<file path="config.mk">
export PLATFORM = asap7
export DESIGN_NAME = life_step_sched
export DESIGN_NICKNAME = d
export VERILOG_FILES = /design/src/rtl/life_step_sched_pkg.sv /design/src/rtl/tap_edge_det.sv /design/src/rtl/life_step_sched.sv
export SDC_FILE = /design/constraint.sdc
export NUM_CORES = 1
export LEC_CHECK = 0
export BUFFER_PORTS_ARGS = -buffer_cell BUFx2_ASAP7_75t_R
export CORE_ASPECT_RATIO = 0.5
export CORE_UTILIZATION = 45
export CORNER = TC
export CTS_BUF_LIST = BUFx8_ASAP7_75t_R
export CTS_CLUSTER_DIAMETER = 10
export DETAILED_ROUTE_END_ITERATION = 12
export PLACE_DENSITY = 0.8
export SLEW_MARGIN = 20
export SYNTH_ARGS = -nofsm -noshare
export SYNTH_HDL_FRONTEND = slang
export SYNTH_SLANG_ARGS = --single-unit
</file>
<file path="constraint.sdc">
# times in ps, capacitances in fF
create_clock -name clk -period 331 [get_ports clk]
set_input_delay 16.55 -clock clk [delete_from_list [all_inputs] [get_ports clk]]
set_output_delay 16.55 -clock clk [all_outputs]
set_load 0.5 [all_outputs]
</file>
<file path="src/rtl/life_step_sched_pkg.sv">
// Shared types and constants for the Life generation-step scheduler.
// The divider bus width is shared with the free-running clock divider.
package life_step_sched_pkg;

    localparam int DIV_W        = 32;
    localparam int BASE_TAP_DEF = 24;

    typedef enum logic [1:0] {
        PAUSED  = 2'd0,
        RUNNING = 2'd1,
        REQ     = 2'd2
    } state_t;

endpackage

</file>
<file path="src/rtl/tap_edge_det.sv">
// Divider tap select and rising-edge detect for the step scheduler.
// A speed change masks the edge for one cycle while the history reloads.
module tap_edge_det
    import life_step_sched_pkg::*;
#(
    parameter int BASE_TAP = BASE_TAP_DEF,
    parameter int SPEED_W  = 3
) (
    input  logic               clk,
    input  logic               rst,
    input  logic [DIV_W-1:0]   clkdiv,
    input  logic [SPEED_W-1:0] speed,
    output logic               tick
);

    localparam int IW = $clog2(DIV_W);

    logic [IW-1:0]      idx;
    logic               sel;
    logic               sel_q;
    logic [SPEED_W-1:0] speed_q;
    logic               spd_chg;

    assign idx     = IW'(BASE_TAP) - IW'(speed);
    assign sel     = clkdiv[idx];
    assign spd_chg = (speed != speed_q);
    assign tick    = sel & ~sel_q & ~spd_chg;

    always_ff @(posedge clk or posedge rst) begin
        if (rst) begin
            sel_q   <= 1'b0;
            speed_q <= '0;
        end else begin
            sel_q   <= sel;
            speed_q <= speed;
        end
    end

endmodule

</file>
<file path="src/rtl/life_step_sched.sv">
// Generation-step scheduler: turns divider ticks or manual steps into
// held step requests, counts completed generations, flags overruns.
module life_step_sched
    import life_step_sched_pkg::*;
#(
    parameter int BASE_TAP = BASE_TAP_DEF,
    parameter int SPEED_W  = 3,
    parameter int GEN_W    = 16
) (
    input  logic               clk,
    input  logic               rst,
    input  logic [DIV_W-1:0]   clkdiv,
    input  logic [SPEED_W-1:0] speed,
    input  logic               run_tog,
    input  logic               step,
    input  logic               ovr_clr,
    input  logic               step_ack,
    output logic               step_req,
    output logic               running,
    output logic [GEN_W-1:0]   gen_count,
    output logic               overrun
);

    state_t             state;
    state_t             state_n;
    logic               tick;
    logic               req_n;
    logic               running_n;
    logic               overrun_n;
    logic [GEN_W-1:0]   gen_n;

    tap_edge_det #(
        .BASE_TAP (BASE_TAP),
        .SPEED_W  (SPEED_W)
    ) u_tap (
        .clk    (clk),
        .rst    (rst),
        .clkdiv (clkdiv),
        .speed  (speed),
        .tick   (tick)
    );

    always_ff @(posedge clk or posedge rst) begin
        if (rst) begin
            state     <= PAUSED;
            step_req  <= 1'b0;
            running   <= 1'b0;
            gen_count <= '0;
            overrun   <= 1'b0;
        end else begin
            state     <= state_n;
            step_req  <= req_n;
            running   <= running_n;
            gen_count <= gen_n;
            overrun   <= overrun_n;
        end
    end

    // REQ always finishes; the return mode follows any toggle seen meanwhile
    always_comb begin
        state_n = state;
        unique case (state)
            PAUSED: begin
                if (run_tog)   state_n = RUNNING;
                else if (step) state_n = REQ;
            end
            RUNNING: begin
                if (run_tog)   state_n = PAUSED;
                else if (tick) state_n = REQ;
            end
            REQ: begin
                if (step_ack)
                    state_n = (running ^ run_tog) ? RUNNING : PAUSED;
            end
            default: state_n = PAUSED;
        endcase
    end

    always_comb begin
        req_n     = (state_n == REQ);
        running_n = running ^ run_tog;
        gen_n     = gen_count;
        overrun_n = overrun;
        if (state == REQ && step_ack)
            gen_n = gen_count + 1'b1;
        if (state == REQ && tick)
            overrun_n = 1'b1;
        else if (ovr_clr)
            overrun_n = 1'b0;
    end

endmodule
</file>
=== Word level (Yosys, flattened, before mapping) ===
Index checks and enable logic that the tools add are counted.

* Add/subtract/negate cells: 2
* Magnitude comparators: 1
* Eq/ne operators: 4
* Multiplexer cells: 11
* Bitwise gates (word level): 5
* Reduce and logical (&&, ||, !) cells: 4

{| class="wikitable"
|+ Operator list
! operator !! number
|-
| $add A16 B1 Y16 const B || 1
|-
| $mux W2 || 5
|-
| $lt A5 B6 Y1 const B || 1
|-
| $pmux W2 S3 || 1
|-
| $bmux W1 S5 || 1
|-
| $sub A4 B4 Y5 const A || 1
|-
| $eq A2 B2 Y1 const B || 2
|-
| $mux W1 || 4
|-
| $ne A3 B3 Y1 || 1
|-
| $and A1 B1 Y1 || 2
|-
| $eq A2 B1 Y1 const B || 1
|-
| $logic_and A1 B1 Y1 || 2
|-
| $logic_not A2 Y1 || 1
|-
| $not A1 Y1 || 2
|-
| $reduce_bool A2 Y1 || 1
|-
| $xor A1 B1 Y1 || 1
|}

* Register bits after elaboration: 25
* Input bits: 41
* Output and inout bits: 19
* Logic and storage cells: 34

=== Longest topological paths before layout ===
Gate-level depths: netlist (run 1).

* Word-level depth: 9
* Depth in mapped cells: 6
* Depth with buffers taken out: 5

=== Cells and area by module ===
A second synthesis (run 1) with hierarchy kept.

* Cells, all modules: 120
* Area, all modules: 17.963 µm²

{| class="wikitable"
|+ By module, submodules not included
! module !! times used !! cells each !! area an instance (µm²) !! seq. area each (µm²)
|-
| life_step_sched || 1 || 93 || 14.245 || 7.582
|-
| tap_edge_det || 1 || 27 || 3.718 || 1.516
|}

=== Worst setup path before layout (run 1) ===
No wires, ideal clock.

* Kind: register -> register
* From: reg gen_count[1]
* To: reg gen_count[15]
* Library setup time: 24.1 ps
* Arrival time: 299.2 ps
* Data required time: 306.9 ps
* Setup slack: 7.7 ps
* Cell stages (with the launch flop): 7
* Path buffers: 1
* Clock period less this slack: 323.3 ps
* Cells stage by stage: DFFASRHQNx1 > OR3x1 > OR5x1 > BUFx3 > OR5x1 > OR5x1 > XNOR2x1

* Longest elaborated chain between the ends: 1

{| class="wikitable"
|+ Ends and longest elaborated chain
! element !! RTL line !! RTL
|-
| start: declaration || life_step_sched.sv:20 || <nowiki>output logic [GEN_W-1:0] gen_count,</nowiki>
|-
| start signal: assignment || life_step_sched.sv:54 || <nowiki>gen_count <= gen_n;</nowiki>
|-
| $add A16 B1 Y16 || life_step_sched.sv:85 || <nowiki>gen_n = gen_count + 1'b1;</nowiki>
|}

Every way passes these cells.
A chain may end at the register's enable or synchronous reset.

=== Worst setup path after layout (run 1) ===
* From: reg gen_count[0]
* To: reg gen_count[15]

Same word-level chain as after synthesis.

==> metrics.md, run 1 <==
| Metric | Value |
|---|---|
| DRT antenna net count | 0 |
| CTS tree | built |
| RSZ-0062 raised after global routing | no |
| Post-layout nets | 229 |
| Number of buffers inserted by port buffering | 35 |
| Post-synth cell types | 23 |
| First-pass DRT Iterations | 2 |
| Vias per cell | 5.58 |
| Area taken by multi-input logic gates | 7.48 µm² |
| Number of filler instances in the final layout | 198 |
| Seq/Total Area, Yosys | 51.0% |
| Time the final worst path needs with I/O delays and setup | 316 ps |
| Number of warnings printed during yosys synthesis | 1 |
| Final Max Tran Viols | 0 |
| Number of inserted diodes | 0 |
| Outcome | finished, final reports clean |
| Buffer cell driving the clock tree root | BUFx8_ASAP7_75t_R |
| Share of cells above drive strength 1 | 41.2% |
| Top cells by count, synth | INVx1_ASAP7_75t_R, DFFASRHQNx1_ASAP7_75t_R, XNOR2x2_ASAP7_75t_R |
| Pin slew with the least headroom to its limit | 196 ps |
| Boundary Pins | 60 |
| Final cycle utilization of the critical path | 95.4% |
| Row cnt | 16 |
| Die area | 70.4 µm² |
| Data arrival time of the critical path | 344 ps |
| Total GRT Usage | 5.63% |
| Clock tree skew after final layout | 1.65 ps |
| Setup slack after placement | 13.4 ps |
| Static power due to leakage | 0.0148 µW |
| Share of flip-flops with an asynchronous set or reset | 100% |
| Grt ovf | 0 |
| Source-to-sink clock delay at the later pin of the worst-skew pair | 45 ps |
| Fraction of post-synthesis cell area in the top cell type by area | 51.0% |
| Vias in the first global route | 1256 |
| Summed instance area of the synthesized netlist | 17.8 µm² |
| Instance count of the mapped netlist | 116 |
| Initial Utilization | 46.6% |
| Number of buffers between clock root and the deepest sink | 2 |
| Area grow syn2layout | 32.2% |
| Core area | 38.3 µm² |
| Highest fanout seen on the critical path | 5 |
| Wire length per cell after detailed routing | 1.35 µm |
| Final setup violation count | 0 |
| Leading register cell type out of synthesis | DFFASRHQNx1_ASAP7_75t_R |
| Final Hold Slack | 4.09 ps |
| Routed WL | 295 µm |
| CTS Sinks | 24 |
| H-Tree Level Count | 1 |
| Min setup slack post-route | 15.2 ps |
| Worst slew margin relative to its limit | 38.7% |
| Critical path data required time | 359 ps |
| Post-placement cell area | 22.3 µm² |
| Setup bufs post-CTS | 0 |
| Register cell area after layout | 9.10 µm² |
| Post-Layout Inst Area | 23.6 µm² |
| Clock-pin transition on the worst setup and hold timing paths | 17 ps |
| RD Place Congestion | 0.539 |
| Detailed Route Iter0 Violations | 10 |
| Category of the worst setup path launch point | register |
| Category of the critical setup timing path | register to register |
| Cell type with the largest total area after synthesis | DFFASRHQNx1_ASAP7_75t_R |
| DRC violations left | 0 |
| Most frequently used cell type in the post-synthesis netlist | INVx1_ASAP7_75t_R |
| Endpoint kind of the worst setup timing path | register |
| Routed vias | 1223 |
| Fmax | 3.17 GHz |
| Number of buffers added by the clock tree synthesis step | 3 |
| Max-cap viol count | 0 |
| Avg Inst Size Synth | 0.154 µm² |
| DP Wirelength | 235 µm |
| Hold violation count in the final report | 0 |
| Height of the die | 6.45 µm |
| Global-route wire length before repair | 516 µm |
| IR Drop Worst-Case VDD | 3.40 mV |
| Ranking of synthesized cells by area | DFFASRHQNx1_ASAP7_75t_R, XNOR2x2_ASAP7_75t_R, INVx1_ASAP7_75t_R |
| Die span in x | 10.9 µm |
| Post-synthesis sequential element count | 24 |
| Final setup TNS | 0 ps |
| Power Dens Cells | 11100 nW/µm² |
| Pin count of the biggest net entering global routing | 25 |
| Min-delay worst type | primary input to register |
[state kept, by name, indices dropped and copies added, names as in the netlist]
register and count:
u_tap.speed_q 3, u_tap.sel_q 1, running 1, gen_count 16, overrun 1, state 2
[cell usage in the layout, fill, tap and decap left out, drive strengths merged]
| master | synthesis | final |
|---|---|---|
| NOR2 | 2 | 2 |
| AND4 | 1 | 1 |
| TIEHI | 1 | 24 |
| XOR2 | 3 | 3 |
| XNOR2 | 15 | 15 |
| OR5 | 3 | 3 |
| OAI22 | 2 | 2 |
| OR3 | 8 | 8 |
| AO21 | 6 | 6 |
| OA22 | 2 | 2 |
| OR4 | 3 | 3 |
| DFFASRHQN | 24 | 24 |
| OAI21 | 1 | 1 |
| NAND3 | 1 | 1 |
| OR2 | 3 | 3 |
| AOI21 | 1 | 1 |
| AO32 | 1 | 1 |
| NAND2 | 3 | 3 |
| AND2 | 7 | 7 |
| INV | 26 | 27 |
| BUF | 1 | 48 |
| AND3 | 2 | 2 |
[cell type report]
type | instances | share of cell area (%)
Clock buffer | 3 | 2.22
Clock inverter | 1 | 0.309
Inverter | 26 | 4.82
Multi-Input combinational cell | 64 | 31.7
Sequential cell | 24 | 38.6
Tap cell | 32 | 3.96
Tie cell | 24 | 4.45
Timing Repair Buffer | 45 | 14.0
[kinds of logic (layout without fill, tap and decap cells)]
group | count (synthesis) | count (layout) | synth area share [%]
compound gates | 13 | 13 | 8.17
flops | 24 | 24 | 51.0
other cells | 1 | 24 | 0.245
xor+xnor | 18 | 18 | 16.3
simple gates | 33 | 33 | 17.4
buf+inv | 27 | 75 | 6.86
[worst max-delay path, stage by stage, from the launching register on]
cell                     delay (ps)
DFFASRHQNx1_ASAP7_75t_R          67
OR3x1_ASAP7_75t_R                39
OR5x1_ASAP7_75t_R                54
OR5x1_ASAP7_75t_R                66
OR5x1_ASAP7_75t_R                57
XNOR2x1_ASAP7_75t_R              14
[stage by stage]
step	util, %	total power [µW]	std cells
6_report	61.7	262	219
5_1_grt	61.7	272	219
4_1_cts	61.7	264	219
3_5_place_dp	58.4	204	206
3_3_place_gp	58.4	202	206
2_1_floorplan	-	175	139
[worst paths after layout]
| path | start | to | slack [ps] | cells past startpoint |
|---|---|---|---|---|
| worst min-delay path | step_ack | state[1]$_DFF_PP0_ | 4 | 4 |
| worst min register to register | overrun$_DFFE_PP0P_ | overrun$_DFFE_PP0P_ | 56 | 1 |
| max in group asynchronous | rst | gen_count[1]$_DFFE_PP0P_ | 279 | 2 |
| worst max register to register | gen_count[0]$_DFFE_PP0P_ | gen_count[15]$_DFFE_PP0P_ | 15 | 5 |
| min in group asynchronous | rst | overrun$_DFFE_PP0P_ | 16 | 2 |
| worst max-delay path | gen_count[0]$_DFFE_PP0P_ | gen_count[15]$_DFFE_PP0P_ | 15 | 5 |
[per-layer routing]
layer  part of all wire [%]  up-vias  track usage [%]  wire [µm]
M7                        0        -                0          0
M6                        0        0                0          0
M5                      7.8        0             3.30         23
M4                      8.1       26             2.65         24
M3                       47       55             11.0        140
M2                       36      661             11.0        106
M1                        -      481                -          -
[where the power goes]
| group | total, µW | switching [µW] | internal [µW] |
|---|---|---|---|
| registers | 119 | 19.1 | 99.8 |
| clock network | 58.8 | 26.6 | 32.2 |
| logic | 84.4 | 35.3 | 49.1 |
| total | 262 | 81.0 | 181 |
[repair_timing]
item / CTS / global route
endpoints found under the hold margin: 5 / 0
hold buffers: 9 / 0
resized for setup: 0 / 0
(Power assumes the default switching activity.)
==> run 2, diff against run 1 <==
--- a/config.mk
+++ b/config.mk
@@ -7,7 +7,7 @@
 export LEC_CHECK = 0
 export BUFFER_PORTS_ARGS = -buffer_cell BUFx2_ASAP7_75t_R
 export CORE_ASPECT_RATIO = 0.5
-export CORE_UTILIZATION = 45
+export CORE_UTILIZATION = 47
 export CORNER = TC
 export CTS_BUF_LIST = BUFx8_ASAP7_75t_R
 export CTS_CLUSTER_DIAMETER = 10
==> constraint.sdc (replaced) <==
# times in ps, capacitances in fF
create_clock -name clk -period 350 [get_ports clk]
set_input_delay 17.5 -clock clk [delete_from_list [all_inputs] [get_ports clk]]
set_output_delay 17.5 -clock clk [all_outputs]
set_load 0.5 [all_outputs]
==> run 2 against run 1 <==
Register-to-register slack improved by 17 ps. Fmax decreased by 0.69%. Clock skew rose by 0.52 ps. Die area fell by 3.2%. Sequential power shrank 5%. Flip-flop and latch count did not move. Routed wire length is 1.0% lower. Total power fell by 6.4%.
==> metrics.md, run 2 (synthesis gave the netlist of run 1 again) <==
| Metric | Value |
|---|---|
| Outcome | finished, final reports clean |
| Number of buffers inserted by port buffering | 35 |
| H-Tree Level Count | 1 |
| Flip-flop count of the largest register, all copies and words added | 16 |
| Clock tree skew after final layout | 2.17 ps |
| Routed vias | 1202 |
| Buffer cell driving the clock tree root | BUFx8_ASAP7_75t_R |
| Category of the critical setup timing path | register to register |
| Hold violation count in the final report | 0 |
| Largest registers | gen_count x16, u_tap.speed_q x3, state x2 |
| CTS Sinks | 24 |
| Number of filler instances in the final layout | 198 |
| Register share of total power | 45.9% |
| Die area | 68.1 µm² |
| Routed WL | 292 µm |
| Core area | 35.0 µm² |
| Fmax | 3.14 GHz |
| Clock-pin transition on the worst setup and hold timing paths | 16 ps |
| Total power of the final layout | 245 µW |
| Vias in the first global route | 1238 |
| Slowest stage cell, crit path | DFFASRHQNx1_ASAP7_75t_R |
| CP max stage delay | 68 ps |
| DRT antenna net count | 0 |
| CTS tree | built |
| Final cycle utilization of the critical path | 90.9% |
| Number of buffers between clock root and the deepest sink | 2 |
| Register name with the most flops | gen_count |
| Post-layout nets | 228 |
| IR Drop Worst-Case VDD | 2.92 mV |
| Cell type with the highest occurrence count on the critical path | OR5x1_ASAP7_75t_R |
| Category of the worst setup path launch point | register |
| Worst slew margin relative to its limit | 38.3% |
| Pin count of the biggest net entering global routing | 25 |
| DRC violations left | 0 |
| Boundary Pins | 60 |
| Number of inserted diodes | 0 |
| Detailed-routed wire length on M3 | 138 µm |
| DP Wirelength | 233 µm |
| Initial Utilization | 51.0% |
| Source-to-sink clock delay at the later pin of the worst-skew pair | 45 ps |
| Critical path data required time | 377 ps |
| Total M4 wirelength after detailed routing | 24 µm |
| Global-route wire length before repair | 527 µm |
| Number of buffers added by the clock tree synthesis step | 3 |
| Min-delay worst type | primary input to register |
| Die span in x | 10.7 µm |
| Total GRT Usage | 6.01% |
| Setup bufs post-CTS | 0 |
| Time the final worst path needs with I/O delays and setup | 318 ps |
| Height of the die | 6.36 µm |
| Power Dens Cells | 10500 nW/µm² |
| Wire length the detailed router placed on M2 | 109 µm |
| Register cell area after layout | 9.10 µm² |
| Share of cells above drive strength 1 | 40.5% |
| Internal cell power | 170 µW |
| Final setup violation count | 0 |
| Most frequent standard cell in the layout excluding fill and tap cells | BUFx2_ASAP7_75t_R |
| Switching part of the total | 30.7% |
| Wire length per cell after detailed routing | 1.36 µm |
| Most used cells in the layout excluding fill and tap cells | BUFx2_ASAP7_75t_R, INVx1_ASAP7_75t_R, DFFASRHQNx1_ASAP7_75t_R, TIEHIx1_ASAP7_75t_R, XNOR2x2_ASAP7_75t_R |
| Static power due to leakage | 0.0147 µW |
| Data arrival time of the critical path | 345 ps |
| First-pass DRT Iterations | 2 |
| Pin slew with the least headroom to its limit | 198 ps |
| RD Place Congestion | 0.509 |
| Highest fanout seen on the critical path | 5 |
| RSZ-0062 raised after global routing | no |
| Final setup TNS | 0 ps |
| Grt ovf | 0 |
| Endpoint kind of the worst setup timing path | register |
| Power spent charging and discharging nets | 75.2 µW |
| Vias per cell | 5.59 |
| Area taken by multi-input logic gates | 7.48 µm² |
| Row cnt | 15 |
| Detailed Route Iter0 Violations | 26 |
| Max-cap viol count | 0 |
| Worst path cell trace | OR3x1 -> OR5x1 -> OR5x1 -> OR5x1 -> XNOR2x1 |
| Part of the power in combinational logic | 32.5% |
| Area grow syn2layout | 31.0% |
| Clock network power share | 21.6% |
| Final Max Tran Viols | 0 |
-- run 2: cell types whose count changed in the layout (fill, tap and decap cells not counted), sizes merged --
| cell | before | now |
|---|---|---|
| INV | 27 | 26 |
| BUF | 48 | 47 |
-- run 2: worst paths after layout --
path,end,from,cells past startpoint,slack [ps]
worst max register to register,gen_count[15]$_DFFE_PP0P_,gen_count[1]$_DFFE_PP0P_,5,32
min in group asynchronous,running$_DFF_PP0_,rst,2,19
worst min register to register,overrun$_DFFE_PP0P_,overrun$_DFFE_PP0P_,1,55
worst min-delay path,state[1]$_DFF_PP0_,run_tog,3,3
max in group asynchronous,gen_count[15]$_DFFE_PP0P_,rst,2,297
worst max-delay path,gen_count[15]$_DFFE_PP0P_,gen_count[1]$_DFFE_PP0P_,5,32
-- run 2: power groups by stage --
stage               clock, µW  combinational, µW  sequential (µW)
floorplan                   0               54.6              111
global placement            0               77.8              114
detailed placement          0               78.8              114
CTS                      53.3               80.6              113
global route             56.5               84.7              114
finish                   52.9               79.6              113
-- run 2: final cells by class --
type	count	share of cell area, %
Sequential cell	24	38.9
Timing Repair Buffer	44	13.8
Tie cell	24	4.49
Inverter	26	4.86
Multi-Input combinational cell	64	32.0
Clock buffer	3	2.24
Tap cell	30	3.74
-- run 2: metrics by stage --
stage | cells | util (%) | area, µm² | setup slack, ps | hold WS (ps)
after floorplan | 139 | - | 18.9 | 26.7 | 7.12
after global placement | 204 | 63.7 | 22.3 | 33.8 | 30.0
after detailed placement | 204 | 63.7 | 22.3 | 31.6 | 30.5
after CTS | 215 | 66.8 | 23.4 | 32.7 | 2.39
after global routing | 215 | 66.8 | 23.4 | 23.6 | 2.37
final | 215 | 66.8 | 23.4 | 32.0 | 3.32
-- run 2: worst max-delay path: cells and delay by family (launching register included) --
| family | cells | cell delay, ps |
|---|---|---|
| simple gates | 4 | 216 |
| flops | 1 | 68 |
| xor+xnor | 1 | 15 |
-- run 2: repair_timing --
| action | CTS | global route |
|---|---|---|
| endpoints found under the hold margin | 4 | 0 |
| hold buffers | 8 | 0 |
| gates resized for setup | 0 | 0 |
-- run 2: per-layer routing --
layer  global-route usage [%]  vias to the layer above  part of all wire (%)
M1                          -                      478                     -
M2                       12.5                      634                    37
M3                       11.4                       64                    47
M4                       2.56                       26                   8.2
M5                       3.28                        0                   6.8
M6                          0                        0                     0
M7                          0                        -                     0
==> run 3, diff against run 2 <==
--- a/config.mk
+++ b/config.mk
@@ -5,6 +5,7 @@
 export SDC_FILE = /design/constraint.sdc
 export NUM_CORES = 1
 export LEC_CHECK = 0
+export ABC_AREA = 1
 export BUFFER_PORTS_ARGS = -buffer_cell BUFx2_ASAP7_75t_R
 export CORE_ASPECT_RATIO = 0.5
 export CORE_UTILIZATION = 47
@@ -12,7 +13,7 @@
 export CTS_BUF_LIST = BUFx8_ASAP7_75t_R
 export CTS_CLUSTER_DIAMETER = 10
 export DETAILED_ROUTE_END_ITERATION = 12
-export PLACE_DENSITY = 0.8
+export PLACE_DENSITY = 0.78
 export SLEW_MARGIN = 20
 export SYNTH_ARGS = -nofsm -noshare
 export SYNTH_HDL_FRONTEND = slang
==> run 3 against run 2 <==
Flip-flop and latch count is the same. Non-clock buffer count is 1 lower. Worst hold slack improved by 2.2 ps. Global-route usage decreased by 0.54 points. Clock power grew 21%. Worst setup slack gained 52 ps. Synthesized cell count grew 16%. Count of clock-buffer cells in the layout rose by 1. Total power up 9.5%. Combinational power grew 20%.
==> metrics.md, run 3 <==
| Metric | Value |
|---|---|
| Number of buffers between clock root and the deepest sink | 2 |
| Largest registers | gen_count x16, u_tap.speed_q x3, state x2 |
| Clock network power share | 23.8% |
| RD Place Congestion | 0.511 |
| Global-route wire length before repair | 519 µm |
| Buffer cell driving the clock tree root | BUFx8_ASAP7_75t_R |
| Vias per cell | 5.37 |
| Switching part of the total | 33.3% |
| Final cycle utilization of the critical path | 76.1% |
| Outcome | finished, final reports clean |
| Data arrival time of the critical path | 295 ps |
| Grt ovf | 0 |
| Fmax | 3.76 GHz |
| Share of flip-flops with an asynchronous set or reset | 100% |
| Most frequent standard cell in the layout excluding fill and tap cells | BUFx2_ASAP7_75t_R |
| Cell type with the highest occurrence count on the critical path | NAND2x2_ASAP7_75t_R |
| Most used cells in the layout excluding fill and tap cells | BUFx2_ASAP7_75t_R, INVx1_ASAP7_75t_R, DFFASRHQNx1_ASAP7_75t_R, TIEHIx1_ASAP7_75t_R, XOR2x2_ASAP7_75t_R |
| Clock tree skew after final layout | 1.81 ps |
| Routed WL | 297 µm |
| Flip-flop count of the largest register, all copies and words added | 16 |
| Seq/Total Area, Yosys | 46.4% |
| Category of the worst setup path launch point | register |
| First-pass DRT Iterations | 2 |
| Source-to-sink clock delay at the later pin of the worst-skew pair | 45 ps |
| Number of buffers inserted by port buffering | 35 |
| Summed instance area of the synthesized netlist | 19.6 µm² |
| Row cnt | 16 |
| Max-cap viol count | 0 |
| WP buf/inv | 0 |
| Worst path cell trace | NAND2x2 -> NOR2x2 -> NAND2x2 -> NOR2x2 -> NAND2x2 -> NOR2x1 -> XOR2x2 |
| Register share of total power | 40.7% |
| Core area | 39.2 µm² |
| Share of cells above drive strength 1 | 40.7% |
| Number of filler instances in the final layout | 216 |
| Post-Layout Inst Area | 25.4 µm² |
| Final setup TNS | 0 ps |
| Endpoint kind of the worst setup timing path | register |
| Time the final worst path needs with I/O delays and setup | 266 ps |
| DRT antenna net count | 0 |
| Clock-pin transition on the worst setup and hold timing paths | 17 ps |
| DP Wirelength | 242 µm |
| Top cells by count, synth | INVx1_ASAP7_75t_R, DFFASRHQNx1_ASAP7_75t_R, XOR2x2_ASAP7_75t_R |
| Layout Utilization | 64.8% |
| Power Dens Cells | 10600 nW/µm² |
| Initial Utilization | 50.1% |
| Die span in x | 11.1 µm |
| Number of inserted diodes | 0 |
| DRC violations left | 0 |
| Register name with the most flops | gen_count |
| Post-layout nets | 246 |
| Number of warnings printed during yosys synthesis | 1 |
| Critical path data required time | 379 ps |
| CP max stage delay | 77 ps |
| Gate family responsible for the most delay along the worst path | simple AND/OR/NAND/NOR gates |
| Category of the critical setup timing path | register to register |
| Static power due to leakage | 0.0181 µW |
| Wire length per cell after detailed routing | 1.26 µm |
| Number of buffers added by the clock tree synthesis step | 3 |
| Area grow syn2layout | 29.4% |
| Final setup violation count | 0 |
| Routed vias | 1268 |
| IR Drop Worst-Case VDD | 3.10 mV |
| Leading register cell type out of synthesis | DFFASRHQNx1_ASAP7_75t_R |
| Register cell area after layout | 9.10 µm² |
| Cell type with the largest total area after synthesis | DFFASRHQNx1_ASAP7_75t_R |
| Die area | 73.2 µm² |
| Part of the power in combinational logic | 35.5% |
| Instance count of the mapped netlist | 134 |
| Slowest stage cell, crit path | DFFASRHQNx1_ASAP7_75t_R |
| Vias in the first global route | 1257 |
| Total power of the final layout | 269 µW |
| CTS Sinks | 24 |
| Most frequently used cell type in the post-synthesis netlist | INVx1_ASAP7_75t_R |
| Total GRT Usage | 5.46% |
| Final Max Tran Viols | 0 |
| Power spent charging and discharging nets | 89.6 µW |
| Area taken by multi-input logic gates | 9.13 µm² |
| Post-placement cell area | 24.1 µm² |
| Hold violation count in the final report | 0 |
| Post-synth cell types | 24 |
| Fraction of post-synthesis cell area in the top cell type by area | 46.4% |
| Boundary Pins | 60 |
| Internal cell power | 179 µW |
| Pin count of the biggest net entering global routing | 25 |
| Min-delay worst type | primary input to register |
| Height of the die | 6.57 µm |
| Pin slew with the least headroom to its limit | 204 ps |
| Setup bufs post-CTS | 0 |
| Avg Inst Size Synth | 0.146 µm² |
| Worst slew margin relative to its limit | 36.1% |
| Post-synthesis sequential element count | 24 |
| CTS tree | built |
| Ranking of synthesized cells by area | DFFASRHQNx1_ASAP7_75t_R, XOR2x2_ASAP7_75t_R, INVx1_ASAP7_75t_R |
| Highest fanout seen on the critical path | 10 |
| RSZ-0062 raised after global routing | no |
| H-Tree Level Count | 1 |
| Detailed Route Iter0 Violations | 16 |
==> run 3: cell count changes after synthesis, moves of 3 or more <==
cell / previous run / this run
NAND2x1_ASAP7_75t_R: 3 / 8
NAND2x2_ASAP7_75t_R: 0 / 3
XOR2x2_ASAP7_75t_R: 3 / 13
OAI21x1_ASAP7_75t_R: 1 / 5
NOR2x2_ASAP7_75t_R: 0 / 4
XNOR2x2_ASAP7_75t_R: 13 / 1
OR4x1_ASAP7_75t_R: 3 / 0
OA21x2_ASAP7_75t_R: 0 / 4
AOI21x1_ASAP7_75t_R: 1 / 6
OR3x1_ASAP7_75t_R: 8 / 3
OR5x1_ASAP7_75t_R: 3 / 0
NOR2x1_ASAP7_75t_R: 2 / 11
==> run 3: power by group through the flow <==
stage	clock network, µW	logic, µW	registers, µW
finish	63.8	95.3	109
global placement	0	93.4	110
global route	66.9	101	111
floorplan	0	69.5	109
detailed placement	0	94.7	111
CTS	64.5	96.5	110
==> run 3: metrics by stage <==
stage,hold slack [ps],cells,setup slack (ps)
2_1_floorplan,7.12,157,99.4
3_3_place_gp,29.2,224,88.5
3_5_place_dp,29.2,224,85.1
4_1_cts,4.77,236,83.1
5_1_grt,4.88,236,73.5
6_report,5.53,236,83.7
==> run 3: path summary, 6_finish.rpt <==
check	startpoint	end	slack, ps	cells past startpoint
hold reg to reg	gen_count[13]$_DFFE_PP0P_	gen_count[13]$_DFFE_PP0P_	59	1
setup reg to reg	state[0]$_DFF_PP0_	gen_count[5]$_DFFE_PP0P_	84	7
setup / recovery	state[0]$_DFF_PP0_	gen_count[5]$_DFFE_PP0P_	84	7
hold / removal	run_tog	running$_DFF_PP0_	6	2
min in group asynchronous	rst	gen_count[13]$_DFFE_PP0P_	21	2
max in group asynchronous	rst	gen_count[3]$_DFFE_PP0P_	295	2
==> run 3: area by class of cell <==
type	count	share of cell area, %
clock buffer	4	2.76
inverter	29	5.34
multi-input combinational	80	35.9
sequential	24	35.8
tap	32	3.67
tie	24	4.13
timing repair buffer	43	12.3
==> run 3: cells by family after synthesis <==
kind of cell | Yosys count | synth area share (%)
and+or+nand+nor | 44 | 22.9
buffers and inverters | 29 | 6.91
xor gates and xnor gates | 14 | 11.4
other | 1 | 0.223
AOI/OAI and AO/OA | 22 | 12.2
DFF | 24 | 46.4
==> run 3: per-layer routing <==
layer	share of wire (%)	global-route usage, %	wire (µm)	up-vias
M7	0	0	0	-
M6	0	0	0	0
M5	5.7	2.06	17	0
M4	8.1	2.71	24	20
M3	49	11.0	145	52
M2	37	11.0	109	675
M1	-	-	-	521
==> run 3: timing repair <==
| item | in CTS | in global routing |
|---|---|---|
| resized for setup | 0 | 0 |
| hold endpoints to repair | 5 | 0 |
| hold buffers | 8 | 0 |
